This design was run with a modified .lib file in place of the original IHP SG13G2 PDK's. Gate delays, capacitances and power were changed (see the excerpt below), so these are not the results of the original IHP SG13G2. The PDK's .lef, .gds and wire RC files are unchanged.

===== config.mk =====
export PLATFORM = ihp-sg13g2
export DESIGN_NAME = rgb_byte_unpacker_flat
export DESIGN_NICKNAME = d
export VERILOG_FILES = /design/src/rtl/display_pkg.sv /design/src/rtl/rgb_byte_unpacker_if.sv /design/src/rtl/rgb_byte_unpacker.sv /design/src/flat_wrapper.sv
export SDC_FILE = /design/constraint.sdc
export NUM_CORES = 1
export LEC_CHECK = 0
export CAP_MARGIN = 30
export CORE_MARGIN = 25
export CORE_UTILIZATION = 60
export CTS_CLUSTER_SIZE = 5
export DETAILED_ROUTE_END_ITERATION = 16
export DONT_BUFFER_PORTS = 1
export GPL_TIMING_DRIVEN = 0
export HOLD_SLACK_MARGIN = 0.02
export LIB_FILES = /design/modified/sg13g2_stdcell_typ_1p20V_25C.lib
export PLACE_DENSITY_LB_ADDON = 0.25
export SLEW_MARGIN = 40
export SYNTH_ARGS = -nofsm -noshare
export SYNTH_HDL_FRONTEND = slang
export SYNTH_SLANG_ARGS = --single-unit

===== constraint.sdc =====
create_clock -name clk -period 3.1 [get_ports clk]
set_input_delay 0.62 -clock clk [delete_from_list [all_inputs] [get_ports clk]]
set_output_delay 0.62 -clock clk [all_outputs]
set_load 0.005 [all_outputs]

===== src/rtl/display_pkg.sv =====
// Shared colour-path definitions: byte slot encoding, channel indices and the
// slot-to-channel select decode used by both the byte unpacker and the transmit mux.
package display_pkg;

   typedef enum logic [1:0] {
      SLOT0 = 2'd0,
      SLOT1 = 2'd1,
      SLOT2 = 2'd2
   } slot_e;

   // Bit positions of each channel inside a 3-bit one-hot select.
   localparam int CH_R = 0;
   localparam int CH_G = 1;
   localparam int CH_B = 2;

   // order=0: SLOT0=R, SLOT1=G, SLOT2=B; order=1: SLOT0=B, SLOT1=G, SLOT2=R.
   function automatic logic [2:0] slot_to_sel(input slot_e slot, input logic order);
      logic [2:0] sel;
      sel = 3'b000;
      case (slot)
         SLOT1:   sel[CH_G] = 1'b1;
         SLOT2:   sel[order ? CH_R : CH_B] = 1'b1;
         default: sel[order ? CH_B : CH_R] = 1'b1;
      endcase
      return sel;
   endfunction

endpackage


===== src/rtl/rgb_byte_unpacker_if.sv =====
// Byte-in / pixel-out handshake bundle for the RGB byte unpacker.
// slave is the unpacker side; master is the byte source plus pixel sink.
interface rgb_byte_unpacker_if #(
   parameter int WIDTH = 8
);
   logic [WIDTH-1:0] in_data;
   logic             in_valid;
   logic             in_sof;
   logic             in_ready;
   logic [WIDTH-1:0] pix_r;
   logic [WIDTH-1:0] pix_g;
   logic [WIDTH-1:0] pix_b;
   logic             pix_sof;
   logic             pix_valid;
   logic             pix_ready;
   logic             sel_r;
   logic             sel_g;
   logic             sel_b;
   logic             align_err;
   logic [15:0]      pix_count;

   modport slave (
      input  in_data, in_valid, in_sof, pix_ready,
      output in_ready, pix_r, pix_g, pix_b, pix_sof, pix_valid,
             sel_r, sel_g, sel_b, align_err, pix_count
   );

   modport master (
      output in_data, in_valid, in_sof, pix_ready,
      input  in_ready, pix_r, pix_g, pix_b, pix_sof, pix_valid,
             sel_r, sel_g, sel_b, align_err, pix_count
   );
endinterface


===== src/rtl/rgb_byte_unpacker.sv =====
// Reassembles three consecutive channel bytes into one parallel RGB pixel,
// with sof-driven realignment and a single registered output stage.
module rgb_byte_unpacker
   import display_pkg::*;
#(
   parameter int WIDTH    = 8,
   parameter bit CH_ORDER = 1'b0
) (
   input  logic                clk,
   input  logic                reset,
   rgb_byte_unpacker_if.slave  bus
);

   localparam logic [2:0] SEL_RST = slot_to_sel(SLOT0, CH_ORDER);

   slot_e            slot_q, slot_d;
   logic [2:0]       sel_q, sel_d;
   logic [WIDTH-1:0] stage0_q, stage0_d;
   logic [WIDTH-1:0] stage1_q, stage1_d;
   logic             stage_sof_q, stage_sof_d;
   logic [WIDTH-1:0] pix_r_q, pix_r_d;
   logic [WIDTH-1:0] pix_g_q, pix_g_d;
   logic [WIDTH-1:0] pix_b_q, pix_b_d;
   logic             pix_sof_q, pix_sof_d;
   logic             pix_valid_q, pix_valid_d;
   logic             align_err_q, align_err_d;
   logic [15:0]      pix_count_q, pix_count_d;

   logic in_ready;
   logic accept;
   logic realign;
   logic out_hs;

   // SLOT2 may only take a byte if the output register is free this cycle.
   assign in_ready = (slot_q != SLOT2) || !pix_valid_q || bus.pix_ready;
   assign accept   = bus.in_valid && in_ready;
   assign realign  = accept && bus.in_sof && (slot_q != SLOT0);
   assign out_hs   = pix_valid_q && bus.pix_ready;

   always_comb begin
      slot_d      = slot_q;
      stage0_d    = stage0_q;
      stage1_d    = stage1_q;
      stage_sof_d = stage_sof_q;
      pix_r_d     = pix_r_q;
      pix_g_d     = pix_g_q;
      pix_b_d     = pix_b_q;
      pix_sof_d   = pix_sof_q;
      pix_valid_d = pix_valid_q;
      pix_count_d = pix_count_q;
      align_err_d = realign;

      if (out_hs) begin
         pix_valid_d = 1'b0;
         pix_count_d = pix_count_q + 16'd1;
      end

      if (accept) begin
         if (slot_q == SLOT0 || realign) begin
            stage0_d    = bus.in_data;
            stage_sof_d = bus.in_sof;
            slot_d      = SLOT1;
         end else if (slot_q == SLOT1) begin
            stage1_d = bus.in_data;
            slot_d   = SLOT2;
         end else begin
            // Third byte: a reload here overrides the handshake clear above.
            pix_r_d     = CH_ORDER ? bus.in_data : stage0_q;
            pix_g_d     = stage1_q;
            pix_b_d     = CH_ORDER ? stage0_q : bus.in_data;
            pix_sof_d   = stage_sof_q;
            pix_valid_d = 1'b1;
            slot_d      = SLOT0;
         end
      end

      sel_d = slot_to_sel(slot_d, CH_ORDER);
   end

   always_ff @(posedge clk or posedge reset) begin
      if (reset) begin
         slot_q      <= SLOT0;
         sel_q       <= SEL_RST;
         stage0_q    <= '0;
         stage1_q    <= '0;
         stage_sof_q <= 1'b0;
         pix_r_q     <= '0;
         pix_g_q     <= '0;
         pix_b_q     <= '0;
         pix_sof_q   <= 1'b0;
         pix_valid_q <= 1'b0;
         align_err_q <= 1'b0;
         pix_count_q <= '0;
      end else begin
         slot_q      <= slot_d;
         sel_q       <= sel_d;
         stage0_q    <= stage0_d;
         stage1_q    <= stage1_d;
         stage_sof_q <= stage_sof_d;
         pix_r_q     <= pix_r_d;
         pix_g_q     <= pix_g_d;
         pix_b_q     <= pix_b_d;
         pix_sof_q   <= pix_sof_d;
         pix_valid_q <= pix_valid_d;
         align_err_q <= align_err_d;
         pix_count_q <= pix_count_d;
      end
   end

   assign bus.in_ready  = in_ready;
   assign bus.pix_r     = pix_r_q;
   assign bus.pix_g     = pix_g_q;
   assign bus.pix_b     = pix_b_q;
   assign bus.pix_sof   = pix_sof_q;
   assign bus.pix_valid = pix_valid_q;
   assign bus.sel_r     = sel_q[CH_R];
   assign bus.sel_g     = sel_q[CH_G];
   assign bus.sel_b     = sel_q[CH_B];
   assign bus.align_err = align_err_q;
   assign bus.pix_count = pix_count_q;

endmodule


===== src/flat_wrapper.sv =====
// flat-port wrapper written by rule: the top's interface ports become plain ports
module rgb_byte_unpacker_flat import display_pkg::*;
#(
   parameter int WIDTH    = 8,
   parameter bit CH_ORDER = 1'b0
)
  (clk, reset, bus_in_data, bus_in_valid, bus_in_sof, bus_pix_ready, bus_in_ready, bus_pix_r, bus_pix_g, bus_pix_b, bus_pix_sof, bus_pix_valid, bus_sel_r, bus_sel_g, bus_sel_b, bus_align_err, bus_pix_count);
  rgb_byte_unpacker_if #(.WIDTH(WIDTH)) bus_i ();
  input  logic clk;
  input  logic reset;
  input wire logic [$bits(bus_i.in_data)-1:0] bus_in_data;
  input wire logic [$bits(bus_i.in_valid)-1:0] bus_in_valid;
  input wire logic [$bits(bus_i.in_sof)-1:0] bus_in_sof;
  input wire logic [$bits(bus_i.pix_ready)-1:0] bus_pix_ready;
  output wire logic [$bits(bus_i.in_ready)-1:0] bus_in_ready;
  output wire logic [$bits(bus_i.pix_r)-1:0] bus_pix_r;
  output wire logic [$bits(bus_i.pix_g)-1:0] bus_pix_g;
  output wire logic [$bits(bus_i.pix_b)-1:0] bus_pix_b;
  output wire logic [$bits(bus_i.pix_sof)-1:0] bus_pix_sof;
  output wire logic [$bits(bus_i.pix_valid)-1:0] bus_pix_valid;
  output wire logic [$bits(bus_i.sel_r)-1:0] bus_sel_r;
  output wire logic [$bits(bus_i.sel_g)-1:0] bus_sel_g;
  output wire logic [$bits(bus_i.sel_b)-1:0] bus_sel_b;
  output wire logic [$bits(bus_i.align_err)-1:0] bus_align_err;
  output wire logic [$bits(bus_i.pix_count)-1:0] bus_pix_count;
  assign bus_i.in_data = bus_in_data;
  assign bus_i.in_valid = bus_in_valid;
  assign bus_i.in_sof = bus_in_sof;
  assign bus_i.pix_ready = bus_pix_ready;
  assign bus_in_ready = bus_i.in_ready;
  assign bus_pix_r = bus_i.pix_r;
  assign bus_pix_g = bus_i.pix_g;
  assign bus_pix_b = bus_i.pix_b;
  assign bus_pix_sof = bus_i.pix_sof;
  assign bus_pix_valid = bus_i.pix_valid;
  assign bus_sel_r = bus_i.sel_r;
  assign bus_sel_g = bus_i.sel_g;
  assign bus_sel_b = bus_i.sel_b;
  assign bus_align_err = bus_i.align_err;
  assign bus_pix_count = bus_i.pix_count;
  rgb_byte_unpacker #(.WIDTH(WIDTH), .CH_ORDER(CH_ORDER)) u_core (.clk(clk), .reset(reset), .bus(bus_i));
endmodule

===== ihp-sg13g2_excerpts/config.mk =====
# Excerpt of ihp-sg13g2/config.mk
# The design's config.mk overrides what is set with ?=.
export DONT_USE_CELLS += \
sg13g2_lgcp_1 \
sg13g2_sighold \
sg13g2_slgcp_1 \
sg13g2_dfrbp_2
export IO_PLACER_V ?= Metal2
export IO_PLACER_H ?= Metal3
export CORE_MARGIN ?= 17.5
export PLACE_DENSITY ?= 0.65
export MIN_ROUTING_LAYER    ?= Metal2
export MAX_ROUTING_LAYER    ?= Metal5

===== ihp-sg13g2_excerpts/tech.lef =====
# Excerpt of ihp-sg13g2/lef/sg13g2_tech.lef
LAYER Metal1
  TYPE ROUTING ;
  DIRECTION HORIZONTAL ;
  PITCH 0.42 ;
  WIDTH 0.16 ;
END Metal1
LAYER Metal2
  TYPE ROUTING ;
  DIRECTION VERTICAL ;
  PITCH 0.48 ;
  WIDTH 0.20 ;
END Metal2
LAYER Metal3
  TYPE ROUTING ;
  DIRECTION HORIZONTAL ;
  PITCH 0.42 ;
  WIDTH 0.20 ;
END Metal3
LAYER Metal4
  TYPE ROUTING ;
  DIRECTION VERTICAL ;
  PITCH 0.48 ;
  WIDTH 0.20 ;
END Metal4
LAYER Metal5
  TYPE ROUTING ;
  DIRECTION HORIZONTAL ;
  PITCH 0.42 ;
  WIDTH 0.20 ;
END Metal5
# Excerpt of ihp-sg13g2/lef/sg13g2_stdcell.lef
SITE CoreSite
  CLASS CORE ;
  SIZE 0.48 BY 3.78 ;
END CoreSite

===== ihp-sg13g2_excerpts/setRC.tcl =====
# Excerpt of ihp-sg13g2/setRC.tcl
# Resistance in kohm and capacitance in pF, per um of wire. Final timing uses extracted values instead.
set_layer_rc -layer Metal2 -resistance 2.53519E-03 -capacitance 1.69121E-04
set_layer_rc -layer Metal3 -resistance 1.54329E-03 -capacitance 1.82832E-04
set_layer_rc -layer Metal4 -resistance 6.31424E-04 -capacitance 1.66454E-04
set_layer_rc -layer Metal5 -resistance 6.84051E-04 -capacitance 8.57431E-05
set_wire_rc -signal -resistance 2.07259E-03 -capacitance 1.73072E-04
set_wire_rc -clock -resistance 2.48603E-03 -capacitance 1.44812E-04

===== ihp-sg13g2_excerpts/modified/cells.lib =====
/* modified .lib (not the original values) */
/* An excerpt, not the whole library; the values are the modified ones that the flow read. Cells:
   for some kinds of gate, the type with the most total area after synthesis of the first run. Some
   cells of the worst setup path after layout of the first run are included. Some of that path's
   arcs have their delay table, with only the index points near the path's slews and loads. Of an
   arc's conditions, only those that set its delay on the path are kept. The other tables are
   samples, cut to their first index points. Other cells, attributes and tables are omitted. */
/* /design/modified/sg13g2_stdcell_typ_1p20V_25C.lib (modified) */
library (sg13g2_stdcell_typ_1p20V_25C) {
  delay_model : table_lookup;
  capacitive_load_unit (1,pf);
  leakage_power_unit : "1pW";
  time_unit : "1ns";
  voltage_unit : "1V";
  input_threshold_pct_fall : 50;
  input_threshold_pct_rise : 50;
  nom_voltage : 1.2;
  output_threshold_pct_fall : 50;
  output_threshold_pct_rise : 50;
  slew_lower_threshold_pct_fall : 20;
  slew_lower_threshold_pct_rise : 20;
  slew_upper_threshold_pct_fall : 80;
  slew_upper_threshold_pct_rise : 80;
  power_lut_template (POWER_7x7ds1) {
    variable_1 : input_transition_time;
    variable_2 : total_output_net_capacitance;
  }
  lu_table_template (TIMING_DELAY_7x7ds1) {
    variable_1 : input_net_transition;
    variable_2 : total_output_net_capacitance;
  }
  power_lut_template (passive_POWER_7x1ds1) {
    variable_1 : input_transition_time;
  }
  cell (sg13g2_a21o_1) {
    area : 12.7008;
    cell_leakage_power : 178.874;
    pin (X) {
      direction : "output";
      function : "((A1*A2)+B1)";
      max_capacitance : 0.3;
      timing () {
        related_pin : "A1";
        timing_sense : positive_unate;
        timing_type : combinational;
        cell_rise (TIMING_DELAY_7x7ds1) {
          index_1 ("0.0186, 0.0966, 0.174");
          index_2 ("0.001, 0.0234");
          values ( \
            "0.0944994, 0.177208", \
            "0.136472, 0.219327", \
            "0.166218, 0.250387" \
          );
        }
      }
    }
    pin (A1) {
      direction : "input";
      capacitance : 0.00222842;
    }
    pin (A2) {
      direction : "input";
      capacitance : 0.00230202;
    }
    pin (B1) {
      direction : "input";
      capacitance : 0.00215794;
    }
  }
  cell (sg13g2_and3_1) {
    area : 12.7008;
    cell_leakage_power : 146.662;
    pin (X) {
      direction : "output";
      function : "(A*B*C)";
      max_capacitance : 0.3;
      timing () {
        related_pin : "A";
        timing_sense : positive_unate;
        timing_type : combinational;
        cell_rise (TIMING_DELAY_7x7ds1) {
          index_1 ("0.0186, 0.0966");
          index_2 ("0.001, 0.0234, 0.039");
          values ( \
            "0.0970924, 0.178749, 0.226229", \
            "0.131436, 0.213643, 0.261435" \
          );
        }
      }
    }
    pin (A) {
      direction : "input";
      capacitance : 0.00228215;
    }
    pin (B) {
      direction : "input";
      capacitance : 0.00226297;
    }
    pin (C) {
      direction : "input";
      capacitance : 0.00227023;
    }
  }
  cell (sg13g2_buf_1) {
    area : 7.2576;
    pin (X) {
      direction : "output";
      function : "A";
      max_capacitance : 0.3;
      timing () {
        related_pin : "A";
        timing_sense : positive_unate;
        timing_type : combinational;
        cell_rise (TIMING_DELAY_7x7ds1) {
          index_1 ("0.0186, 0.0966, 0.174");
          index_2 ("0.0234, 0.039, 0.0648");
          values ( \
            "0.174126, 0.239925, 0.348537", \
            "0.225334, 0.291241, 0.399682", \
            "0.257876, 0.323658, 0.432281" \
          );
        }
      }
    }
    pin (A) {
      direction : "input";
      capacitance : 0.00212759;
    }
  }
  cell (sg13g2_buf_2) {
    area : 9.072;
    cell_leakage_power : 272.317;
    pin (X) {
      direction : "output";
      function : "A";
      max_capacitance : 0.6;
    }
    pin (A) {
      direction : "input";
      capacitance : 0.0024621;
    }
  }
  cell (sg13g2_dfrbpq_1) {
    area : 48.9888;
    cell_leakage_power : 903.613;
    pin (Q) {
      direction : "output";
      function : "IQ";
      max_capacitance : 0.3;
      timing () {
        related_pin : "CLK";
        timing_sense : non_unate;
        timing_type : rising_edge;
        cell_rise (TIMING_DELAY_7x7ds1) {
          index_1 ("0.0186, 0.0966, 0.174");
          index_2 ("0.001, 0.0234");
          values ( \
            "0.146933, 0.208263", \
            "0.18225, 0.24412", \
            "0.206379, 0.268135" \
          );
        }
      }
    }
    pin (CLK) {
      direction : "input";
      capacitance : 0.00301895;
      internal_power () {
        rise_power (passive_POWER_7x1ds1) {
          index_1 ("0.0186, 0.0966");
          values ( \
            "0.00673855, 0.0065029" \
          );
        }
      }
    }
    pin (D) {
      direction : "input";
      capacitance : 0.00154739;
    }
    pin (RESET_B) {
      direction : "input";
      capacitance : 0.00554446;
    }
    ff (IQ,IQN) {
      clear : "RESET_B'";
      clocked_on : "CLK";
      next_state : "D";
    }
  }
  cell (sg13g2_inv_1) {
    area : 5.4432;
    cell_leakage_power : 64.2633;
    pin (Y) {
      direction : "output";
      function : "!(A)";
      max_capacitance : 0.3;
      timing () {
        related_pin : "A";
        timing_sense : negative_unate;
        timing_type : combinational;
        cell_rise (TIMING_DELAY_7x7ds1) {
          index_1 ("0.0186, 0.0966, 0.174");
          index_2 ("0.001, 0.0234");
          values ( \
            "0.0318753, 0.13159", \
            "0.0617418, 0.197437", \
            "0.0766619, 0.249597" \
          );
        }
      }
    }
    pin (A) {
      direction : "input";
      capacitance : 0.0025807;
    }
  }
  cell (sg13g2_mux2_1) {
    area : 18.144;
    cell_leakage_power : 234.022;
    pin (X) {
      direction : "output";
      function : "(!S*A0)+(S*A1)";
      max_capacitance : 0.3;
      timing () {
        related_pin : "S";
        timing_sense : negative_unate;
        timing_type : combinational;
        when : "(A0 * !A1)";
        cell_fall (TIMING_DELAY_7x7ds1) {
          index_1 ("0.3294, 0.6408, 1.263");
          index_2 ("0.001, 0.0234");
          values ( \
            "0.326722, 0.423054", \
            "0.391889, 0.488256", \
            "0.482147, 0.579563" \
          );
        }
      }
      internal_power () {
        related_pin : "S";
        rise_power (POWER_7x7ds1) {
          index_1 ("0.0186, 0.0966, 0.174");
          index_2 ("0.001, 0.0234");
          values ( \
            "0.00934907, 0.00974109", \
            "0.00925499, 0.00962713", \
            "0.00922286, 0.00952207" \
          );
        }
      }
    }
    pin (A0) {
      direction : "input";
      capacitance : 0.00222444;
    }
    pin (A1) {
      direction : "input";
      capacitance : 0.00230769;
    }
    pin (S) {
      direction : "input";
      capacitance : 0.00404025;
    }
  }
  cell (sg13g2_nand2_1) {
    area : 7.2576;
    cell_leakage_power : 89.3702;
    pin (Y) {
      direction : "output";
      function : "!(A*B)";
      max_capacitance : 0.3;
      timing () {
        related_pin : "A";
        timing_sense : negative_unate;
        timing_type : combinational;
        cell_fall (TIMING_DELAY_7x7ds1) {
          index_1 ("0.0966, 0.174, 0.3294");
          index_2 ("0.001, 0.0234");
          values ( \
            "0.0656347, 0.205343", \
            "0.0815581, 0.249486", \
            "0.103334, 0.318872" \
          );
        }
      }
    }
    pin (A) {
      direction : "input";
      capacitance : 0.00300137;
    }
    pin (B) {
      direction : "input";
      capacitance : 0.00309724;
    }
  }
  cell (sg13g2_nor2_2) {
    area : 10.8864;
    pin (Y) {
      direction : "output";
      function : "!(A+B)";
      max_capacitance : 0.3;
      timing () {
        related_pin : "B";
        timing_sense : negative_unate;
        timing_type : combinational;
        cell_rise (TIMING_DELAY_7x7ds1) {
          index_1 ("0.0966, 0.174");
          index_2 ("0.039, 0.0648, 0.108");
          values ( \
            "0.19252, 0.273101, 0.407041", \
            "0.227295, 0.310096, 0.444441" \
          );
        }
      }
    }
    pin (A) {
      direction : "input";
      capacitance : 0.00667382;
    }
    pin (B) {
      direction : "input";
      capacitance : 0.00644497;
    }
  }
  cell (sg13g2_nor4_2) {
    area : 21.7728;
    cell_leakage_power : 347.191;
    pin (Y) {
      direction : "output";
      function : "!(A+B+C+D)";
      max_capacitance : 0.6;
    }
    pin (A) {
      direction : "input";
      capacitance : 0.00662271;
    }
    pin (B) {
      direction : "input";
      capacitance : 0.00657473;
    }
    pin (C) {
      direction : "input";
      capacitance : 0.00652287;
    }
    pin (D) {
      direction : "input";
      capacitance : 0.00636407;
    }
  }
  cell (sg13g2_o21ai_1) {
    area : 9.072;
    cell_leakage_power : 145.636;
    pin (Y) {
      direction : "output";
      function : "!((A1+A2)*B1)";
      max_capacitance : 0.3;
      timing () {
        related_pin : "A1";
        timing_sense : negative_unate;
        timing_type : combinational;
        cell_rise (TIMING_DELAY_7x7ds1) {
          index_1 ("0.0186, 0.0966");
          index_2 ("0.001, 0.0234");
          values ( \
            "0.0668415, 0.223627", \
            "0.0953483, 0.256032" \
          );
        }
      }
    }
    pin (A1) {
      direction : "input";
      capacitance : 0.00401214;
    }
    pin (A2) {
      direction : "input";
      capacitance : 0.00397531;
    }
    pin (B1) {
      direction : "input";
      capacitance : 0.00381946;
    }
  }
  cell (sg13g2_or2_1) {
    area : 9.072;
    cell_leakage_power : 122.938;
    pin (X) {
      direction : "output";
      function : "(A+B)";
      max_capacitance : 0.3;
      timing () {
        related_pin : "A";
        timing_sense : positive_unate;
        timing_type : combinational;
        cell_rise (TIMING_DELAY_7x7ds1) {
          index_1 ("0.0186, 0.0966");
          index_2 ("0.001, 0.0234, 0.039");
          values ( \
            "0.0665127, 0.144362, 0.195613", \
            "0.110366, 0.188833, 0.240147" \
          );
        }
      }
    }
    pin (A) {
      direction : "input";
      capacitance : 0.00232062;
    }
    pin (B) {
      direction : "input";
      capacitance : 0.00215929;
    }
  }
  cell (sg13g2_xnor2_1) {
    area : 14.5152;
    cell_leakage_power : 288.255;
    pin (Y) {
      direction : "output";
      function : "!(A^B)";
      max_capacitance : 0.3;
      timing () {
        related_pin : "A";
        timing_sense : non_unate;
        timing_type : combinational;
        cell_rise (TIMING_DELAY_7x7ds1) {
          index_1 ("0.0186, 0.0966");
          index_2 ("0.001, 0.0234");
          values ( \
            "0.0582038, 0.199464", \
            "0.0876734, 0.233884" \
          );
        }
      }
      internal_power () {
        related_pin : "B";
        rise_power (POWER_7x7ds1) {
          index_1 ("0.0186, 0.0966, 0.174");
          index_2 ("0.001, 0.0234, 0.039");
          values ( \
            "0.00676146, 0.00673336, 0.00657996", \
            "0.00647485, 0.00660885, 0.00657629", \
            "0.00647959, 0.0066207, 0.00657396" \
          );
        }
      }
    }
    pin (A) {
      direction : "input";
      capacitance : 0.00562179;
    }
    pin (B) {
      direction : "input";
      capacitance : 0.00508831;
    }
  }
}

Results with the modified .lib:
* Use of the excerpt's cells after synthesis of the first run *
instances and area
  library cell                   count  total area (µm²)
  dfrbpq_1                       65     3184.3
  mux2_1                         41     743.9
  xnor2_1                        12     174.2
  nand2_1                        13     94.3
  nor4_2                         2      43.5
  inv_1                          7      38.1
  o21ai_1                        4      36.3
  buf_2                          3      27.2
  a21o_1                         2      25.4
  or2_1                          2      18.1
  and3_1                         1      12.7
  nor2_2                         1      10.9
  types not in the excerpt (12)  32     330.2
  all cells                      185    4739.2

* Cell delays on the worst setup path of the routed design of the first run *
Loads are pin plus wire capacitance. Wire resistance can move a delay away from a plain table lookup.

start of the path
  kind = flip-flop to flip-flop
  clock arrival at the launching flip-flop = 0.5140 ns

arcs
  library cell  arc       edges         input wire delay (ns)  input transition (ns)  load capacitance (pF)  arc delay (ns)
  dfrbpq_1      CLK -> Q  rise -> rise  0.0000                 0.0570                 0.0057                 0.1772
  buf_2         A -> X    rise -> rise  0.0001                 0.0319                 0.0073                 0.1089
  buf_1         A -> X    rise -> rise  0.0000                 0.0407                 0.0330                 0.2291
  nand2_1       A -> Y    rise -> fall  0.0003                 0.2115                 0.0121                 0.1758
  nor2_2        B -> Y    fall -> rise  0.0001                 0.1377                 0.0455                 0.2309
  buf_2         A -> X    rise -> rise  0.0008                 0.2216                 0.0213                 0.2434
  buf_1         A -> X    rise -> rise  0.0001                 0.0892                 0.0632                 0.3876
  mux2_1        S -> X    rise -> fall  0.0007                 0.3942                 0.0041                 0.3536

at the end point
  data arrival time = 2.4228 ns
  data required time = 3.5012 ns
  setup slack = 1.0784 ns

Results with the modified .lib:
==> flow_summary.toml, run 1 <==
[status]
outcome = "finished with violations"
violations = "max-fanout violations"

[final_layout]
area_delta_synth_final_pct = 15.3
fin_nets = 233
fin_cells = 233
n_antenna_cell = 0
fin_area_sq_um = 5460
drive_above_1_share_pct = 17.2

[synthesis]
avgSynthCellArea_sq_um = 25.6
ys_seq_area_share_pct = 67.2
yosys-top-cells-count = "dfrbpq_1 (65), mux2_1 (41), nand2_1 (13)"
ys_warn_count = 1
yosysMostFrequentCell = "dfrbpq_1"
synth-main-ff-cell = "dfrbpq_1"
syn_area_sq_um = 4740
synth_cells = 185
synthTopCellsByArea = "dfrbpq_1 (67%), mux2_1 (16%), xnor2_1 (3.7%)"
synth.top_cell.area_share_pct = 67.2
synth_top_area_cell = "dfrbpq_1"
ys_ff_latch = 65
yosysUniqueCellTypes = 24
syn_nets = 198

[power_and_ir_drop]
p_switching_w = 0.000427
pwr-share-comb_pct = 9.4
clock_power_share_pct = 38.3
power_frac_seq_pct = 52.2
ir_worst_vdd_mv = 2.84
internal-power_w = 0.00147
totalPowerFinal_w = 0.00189
powerDensity_nw_per_um2 = 347
leakagePower_nw = 296
p_sw_share_pct = 22.6

[timing]
maxClockFrequency_mhz = 495
period_minus_slack_ns = 2.02
fin_skew_ns = 0.00432
setup_viol = 0
post-route-period-util_pct = 65.2
finalSetupTns_ns = 0
finalHoldViolations = 0
slew_viol_final = 0
slew_headroom_pct = 81.3
drv_fanout = 1
rsz0062_at_grt = "false"
worstMarginPinSlew_ns = 0.468
fin_hold_ws_ns = 0.256

[route]
vias = 1490
first_pass_iters = 4
drc = 0
via_per_inst = 6.39
detail-route-antenna-nets = 0
post_drt_wl_per_cell_um = 35.2
routed_wl_um = 8200
drt_iter0_drc = 96

[clock_network]
cts_setup_buffers = 0
cts_root_buf = "buf_4"
clkLatencyLatePin_ns = 0.51
h-tree-depth = 4
cts_resized = 0
cts_tree = "built"
cts_sinks = 65
cts_buffers = 17
clockBufferDepth = 2
ctsHoldBuffers = 0
clk_pin_slew_ns = 0.06

[global_routing]
antenna_found_initial = 0
grt.overflow.total = 0
track_usage_pct = 6.06
grt_pass1_wl_um = 12500
grt_pass1_vias = 1616
grt_max_degree = 17

[critical_path]
crit_cells = 7
path_cells = "buf_2 > buf_1 > nand2_1 > nor2_2 > buf_2 > buf_1 > mux2_1"
end_kind = "flop"
path_buf_inv = 4
arrival_ns = 2.42
slowest_delay_ns = 0.39
reg2reg_depth = 7
critPathLaunchType = "flop"
critPathSlowestCell = "buf_1"
cp.required_ns = 3.50
cp_max_fo = 8
critical-path-top-delay-family = "buffers and inverters"
crit_type = "flop to flop"

[run]
cap_violations = 0

[place]
gp_congestion = 0.537
dpl-instance-area_sq_um = 4860
hpwl_um = 6340
numPortBuffers = 0
dpl.cell_count = 201

[die]
num_io_pins = 60
core_area_sq_um = 7680
nWellTaps = 0
row_count = 23
fp.dieH_um = 139
start_util_pct = 61.7
dieArea_sq_um = 19300
die_w_um = 139

[worst_hold_path]
holdPathStages = 2
hold_path.class = "primary input to flop"
-- flip-flops by register name (all words and copies together), names as in the netlist, 2 cells and up --
signal / cells
u_core.bus.pix_b: 8
u_core.bus.pix_count: 16
u_core.bus.pix_g: 8
u_core.bus.pix_r: 8
u_core.sel_q: 3
u_core.slot_q: 2
u_core.stage0_q: 8
u_core.stage1_q: 8
-- area by class of cell --
type                    count  area, sq um
flip-flops and latches     65         3180
fillers                   312         2210
multi-input cells         110         1490
clock buffers              32          610
repair buffers             16          116
inverters                   7         38.1
plain buffers               3         27.2
-- routing by layer --
layer	global-route usage, %	vias up	wire length, um
Metal1	-	777	-
Metal5	0	-	0
Metal2	15.6	693	4560
Metal3	9.20	20	3500
Metal4	0.164	0	136
-- stage by stage --
step	worst slack, ns	utilization (%)
final	1.08	71.2
after detailed placement	0.875	63.2
after CTS	1.08	71.2
after floorplan	0.413	-
after global placement	0.00346	61.7
after global routing	0.940	71.2
-- power groups by stage --
stage                     Clock, W  Sequential [W]  Combinational, W
after detailed placement         0         0.00101          0.000179
after global routing      0.000780         0.00102          0.000196
final                     0.000726        0.000990          0.000178
after CTS                 0.000736         0.00100          0.000180
after global placement           0         0.00101          0.000163
after floorplan                  0        0.000949          0.000150
-- cells by family (layout without fill, tap and decap cells) --
kind of cell | after synthesis | count (layout) | share of synthesized area (%)
flops | 65 | 65 | 67.2
buf+inv | 10 | 58 | 1.38
simple gates | 44 | 44 | 8.81
mux | 41 | 41 | 15.7
xor+xnor | 16 | 16 | 4.90
compound gates | 9 | 9 | 2.03
-- path summary, 6_finish.rpt --
kind	slack (ns)	to	startpoint
worst max-delay path	1.08	u_core.bus.pix_r[4]	u_core.slot_q[1]
worst min-delay path	0.26	u_core.bus.pix_count[0]	bus_pix_ready
worst max register to register	1.08	u_core.bus.pix_r[4]	u_core.slot_q[1]
worst min register to register	0.30	u_core.bus.pix_count[15]	u_core.bus.pix_count[15]
max in group asynchronous	1.68	u_core.bus.pix_count[12]	reset
min in group asynchronous	0.50	u_core.bus.pix_g[4]	reset
-- placed cells by master, fill, tap and decap left out, types with 2 or more instances in the layout --
master     n
nor4_2     2
a21o_1     2
xor2_1     4
mux2_1    41
buf_2      3
o21ai_1    4
buf_1     16
nand2_1   13
buf_8     16
or2_1      2
xnor2_1   12
inv_1      7
dfrbpq_1  65
nor2b_1    3
nand3_1    2
nand2b_1   7
nand4_1    6
nor2_1     4
buf_4     16
Power figures use the tool's default switching activity.
==> inputs of run 2 (changes only) <==
Settings changed: CORE_UTILIZATION 60 to 54.
Clock period 3.1 ns to 1.8 ns, I/O delays scaled along.
Results with the modified .lib:
==> run 2 against run 1 <==
Against the previous run: the flow still finishes with violations (max-fanout violations); die area grew 7.0%; via count is 3.7% higher; sequential cell count unchanged; critical path type is now flop to primary output; highest routed layer unchanged.
==> flow_summary.toml, run 2 (same netlist as run 1, synthesis figures left out) <==
[timing]
finalHoldViolations = 0
setup_viol = 0
finalSetupTns_ns = 0
worstMarginPinSlew_ns = 0.419
slew_viol_final = 0
drv_fanout = 1
rsz0062_at_grt = "false"
maxClockFrequency_mhz = 608
fin_skew_ns = 0.00262
post-route-period-util_pct = 91.4
period_minus_slack_ns = 1.64
slew_headroom_pct = 83.3

[clock_network]
clockBufferDepth = 2
clkLatencyLatePin_ns = 0.51
h-tree-depth = 4
cts_buffers = 17
cts_sinks = 65
cts_tree = "built"
cts_root_buf = "buf_4"
clk_pin_slew_ns = 0.06

[route]
routed_wl_um = 8470
drt_iter0_drc = 99
via_per_inst = 6.28
first_pass_iters = 4
post_drt_wl_per_cell_um = 34.4
vias = 1545
drc = 0
detail-route-antenna-nets = 0

[critical_path]
end_kind = "primary output"
critical-path-top-delay-family = "simple AND/OR/NAND/NOR gates"
path_buf_inv = 2
reg2reg_slack_ns = 0.20
path_cells = "buf_2 > buf_2 > nor2b_1 > nand2_1"
cp_max_fo = 8
slowest_delay_ns = 0.18
critPathSlowestCell = "buf_2"
crit_cells = 4
rr_startpoint = "u_core.slot_q[1]"
cpMostUsedCell = "buf_2"
r2r-end = "u_core.bus.pix_b[7]"
arrival_ns = 1.28
critPathLaunchType = "flop"
reg2reg_depth = 7
crit_type = "flop to primary output"
cp.required_ns = 1.44

[final_layout]
drive_above_1_share_pct = 18.3
fin_area_sq_um = 5690
fin_cells = 246
layout_commonest_cell = "dfrbpq_1"
n_antenna_cell = 0
largest_reg_flops = 16
multi_input_area_sq_um = 1490
final_cell_mix = "dfrbpq_1 (65), mux2_1 (41), buf_4 (16), buf_8 (16)"
fin_nets = 246
fillerInstances = 369
area_delta_synth_final_pct = 20.0
regArea_sq_um = 3180
fin_util_pct = 67.3

[global_routing]
grt_pass1_vias = 1619
grt.overflow.total = 0
antenna_found_initial = 0
grt_max_degree = 17
track_usage_pct = 6.07
grt_pass1_wl_um = 12700

[die]
die_w_um = 144
fp.dieH_um = 144
num_io_pins = 60
nWellTaps = 0
start_util_pct = 56.1
row_count = 24
dieArea_sq_um = 20600
core_area_sq_um = 8450

[place]
hpwl_um = 6360
dpl-instance-area_sq_um = 4850
numPortBuffers = 0
dpl.cell_count = 200
gp_congestion = 0.510

[status]
violations = "max-fanout violations"
outcome = "finished with violations"

[power_and_ir_drop]
powerDensity_nw_per_um2 = 576
ir_worst_vdd_mv = 4.02
totalPowerFinal_w = 0.00327
leakagePower_nw = 358

[worst_hold_path]
hold_path.class = "primary input to flop"
hold_end = "u_core.sel_q[2]"
hp-start = "bus_pix_ready"
holdPathStages = 3

[run]
cap_violations = 0
[run 2: worst min-delay path: stages]
cell and delay [ns]:
nor2b_1 0.04, o21ai_1 0.08, nand2b_1 0.08
[run 2: worst max path at each step]
stage,start,to
2_1_floorplan,reset,u_core.bus.align_err
3_3_place_gp,reset,u_core.slot_q[1]
3_5_place_dp,u_core.slot_q[1],u_core.bus.pix_r[6]
4_1_cts,u_core.slot_q[1],bus_in_ready
5_1_grt,u_core.bus.pix_valid,u_core.bus.pix_count[14]
6_report,u_core.slot_q[1],bus_in_ready
[run 2: metal layers]
layer / vias up / track usage (%) / routed length (um)
Metal5: - / 0 / 0
Metal3: 33 / 8.68 / 3460
Metal1: 806 / - / -
Metal4: 0 / 0.206 / 213
Metal2: 706 / 16.3 / 4790
[run 2: through the flow]
step	hold slack [ns]	worst slack, ns
floorplan	0.260	0.287
global placement	0.287	0.0563
detailed placement	0.294	-0.199
CTS	0.0231	0.0591
global route	0.0416	0.0551
finish	0.0887	0.155
[run 2: cell type report]
type	count	area share, %
multi-input combinational	110	26.2
sequential	65	56.0
timing repair buffer	29	5.90
clock buffer	32	10.7
inverter	7	0.702
buffer	3	0.479
[run 2: where the power goes]
part           total [W]  switching [W]  internal [W]
Sequential       0.00171       0.000203       0.00150
Combinational   0.000324       0.000110      0.000214
Clock            0.00124       0.000422      0.000822
Total            0.00327       0.000735       0.00254
[run 2: timing repair]
action / CTS / global route
setup endpoints to repair: 16 / 8
hold buffers: 12 / 1
setup buffers: 1 / 0
endpoints found under the hold margin: 27 / 2
pin swaps: 1 / 0
gates resized for setup: 2 / 2
==> inputs of run 3 (changes only) <==
==> constraint.sdc (replaced) <==
create_clock -name clk -period 1.8 [get_ports clk]
set_input_delay 0.09 -clock clk [delete_from_list [all_inputs] [get_ports clk]]
set_output_delay 0.09 -clock clk [all_outputs]
set_load 0.005 [all_outputs]
Results with the modified .lib:
==> run 3 against run 2 <==
Against the previous run: design area about the same; sequential cell count did not move; combinational power barely moved; total power barely moved; cell count stayed put; core utilization about the same; critical path type is now primary input to flop; die area is the same; clock-buffer cell count did not move; the run still ends with max-fanout violations unresolved; non-clock buffer count stayed put; sequential power hardly changed; worst hold slack better by 0.12 ns; clock power hardly changed.
==> flow_summary.toml, run 3 (same netlist as run 1, synthesis figures left out) <==
[power_and_ir_drop]
leakagePower_nw = 357
powerDensity_nw_per_um2 = 576
pwr-share-comb_pct = 10.0
clock_power_share_pct = 38.0
power_frac_seq_pct = 52.0
p_switching_w = 0.000737
p_sw_share_pct = 22.5
totalPowerFinal_w = 0.00328
ir_worst_vdd_mv = 3.65
internal-power_w = 0.00254

[global_routing]
grt.overflow.total = 0
grt_max_degree = 17
track_usage_pct = 6.15
antenna_found_initial = 0
grt_pass1_wl_um = 12900
grt_pass1_vias = 1621

[final_layout]
final_cell_mix = "dfrbpq_1 (65), mux2_1 (41), buf_4 (17)"
fin_nets = 246
area_delta_synth_final_pct = 20.1
n_antenna_cell = 0
fin_area_sq_um = 5690
drive_above_1_share_pct = 17.9
layout_commonest_cell = "dfrbpq_1"
largest_reg_flops = 16

[route]
routed_wl_um = 8500
post_drt_wl_per_cell_um = 34.5
drc = 0
detail-route-antenna-nets = 0
first_pass_iters = 4
vias = 1547
via_per_inst = 6.29
drt_iter0_drc = 147

[clock_network]
clockBufferDepth = 2
clkLatencyLatePin_ns = 0.51
cts_buffers = 17
cts_root_buf = "buf_4"
cts_sinks = 65
h-tree-depth = 4
clk_pin_slew_ns = 0.06
cts_tree = "built"

[die]
core_area_sq_um = 8450
row_count = 24
start_util_pct = 56.1
dieArea_sq_um = 20600
nWellTaps = 0
die_w_um = 144
num_io_pins = 60
fp.dieH_um = 144

[place]
dpl-instance-area_sq_um = 4850
hpwl_um = 6360
numPortBuffers = 0
gp_congestion = 0.510

[timing]
period_minus_slack_ns = 1.73
drv_fanout = 1
setup_viol = 0
worstMarginPinSlew_ns = 0.420
fin_skew_ns = 0.00204
finalHoldViolations = 0
slew_viol_final = 0
post-route-period-util_pct = 95.8
maxClockFrequency_mhz = 580
slew_headroom_pct = 83.2
rsz0062_at_grt = "false"

[critical_path]
r2r-end = "u_core.bus.pix_g[1]"
end_kind = "flop"
reg2reg_slack_ns = 0.12
cp.required_ns = 2.20
arrival_ns = 2.13
rr_startpoint = "u_core.slot_q[1]"
reg2reg_depth = 7
crit_type = "primary input to flop"
critPathLaunchType = "primary input"
cp_max_fo = 6

[run]
cap_violations = 0

[worst_hold_path]
hold_path.class = "primary input to asynchronous set/reset pin"

[status]
violations = "max-fanout violations"
outcome = "finished with violations"
run 3: worst max-delay path by stage:
stage | from | endpoint | slack [ns] | cells past startpoint
after CTS | u_core.slot_q[1] | u_core.stage1_q[1] | 0.08 | 5
after global placement | u_core.bus.pix_valid | u_core.bus.pix_count[14] | 0.31 | 4
after floorplan | u_core.bus.pix_valid | u_core.bus.pix_count[14] | 0.48 | 4
after global routing | u_core.slot_q[1] | u_core.bus.pix_g[4] | 0.02 | 7
final | bus_in_valid | u_core.bus.align_err | 0.07 | 5
after detailed placement | u_core.slot_q[1] | u_core.bus.pix_r[6] | -0.20 | 7
run 3: per-stage QoR:
stage                     util [%]  hold slack (ns)  TNS, ns  cells  worst slack (ns)
after global routing          67.4            0.216        0    246            0.0191
final                         67.4            0.204        0    246            0.0747
after global placement        56.1            0.229        0    185             0.305
after floorplan                  -            0.221        0    185             0.483
after CTS                     67.3            0.199        0    246            0.0770
after detailed placement      57.4            0.248    -2.72    200            -0.199
run 3: cell type report:
class,count,area (sq um)
fillers,370,2760
flip-flops and latches,65,3180
repair buffers,29,339
inverters,7,39.9
plain buffers,3,27.2
multi-input cells,110,1490
clock buffers,32,610
run 3: critical path: stages:
cell and delay [ns]:
dlygate4sd3_1 0.64, nand2_1 0.09, dlygate4sd3_1 0.66, nor2_1 0.08, dlygate4sd3_1 0.56
run 3: power by group through the flow:
stage | sequential [W] | combinational (W) | clock, W
global placement | 0.00174 | 0.000280 | 0
CTS | 0.00173 | 0.000327 | 0.00127
global route | 0.00176 | 0.000365 | 0.00134
finish | 0.00170 | 0.000326 | 0.00125
floorplan | 0.00163 | 0.000258 | 0
detailed placement | 0.00174 | 0.000307 | 0
run 3: what timing repair did:
item	4_1_cts	5_1_grt
setup endpoints to repair	16	7
endpoints found under the hold margin	47	0
pin swaps	1	0
resized for setup	2	2
cloned	0	0
hold buffers	13	0
setup buffers	1	0
run 3: metal layers:
| layer | vias to the layer above | global-route usage, % | routed length [um] |
|---|---|---|---|
| Metal1 | 806 | - | - |
| Metal2 | 698 | 16.6 | 4780 |
| Metal3 | 43 | 8.70 | 3470 |
| Metal4 | 0 | 0.275 | 247 |
| Metal5 | - | 0 | 0 |
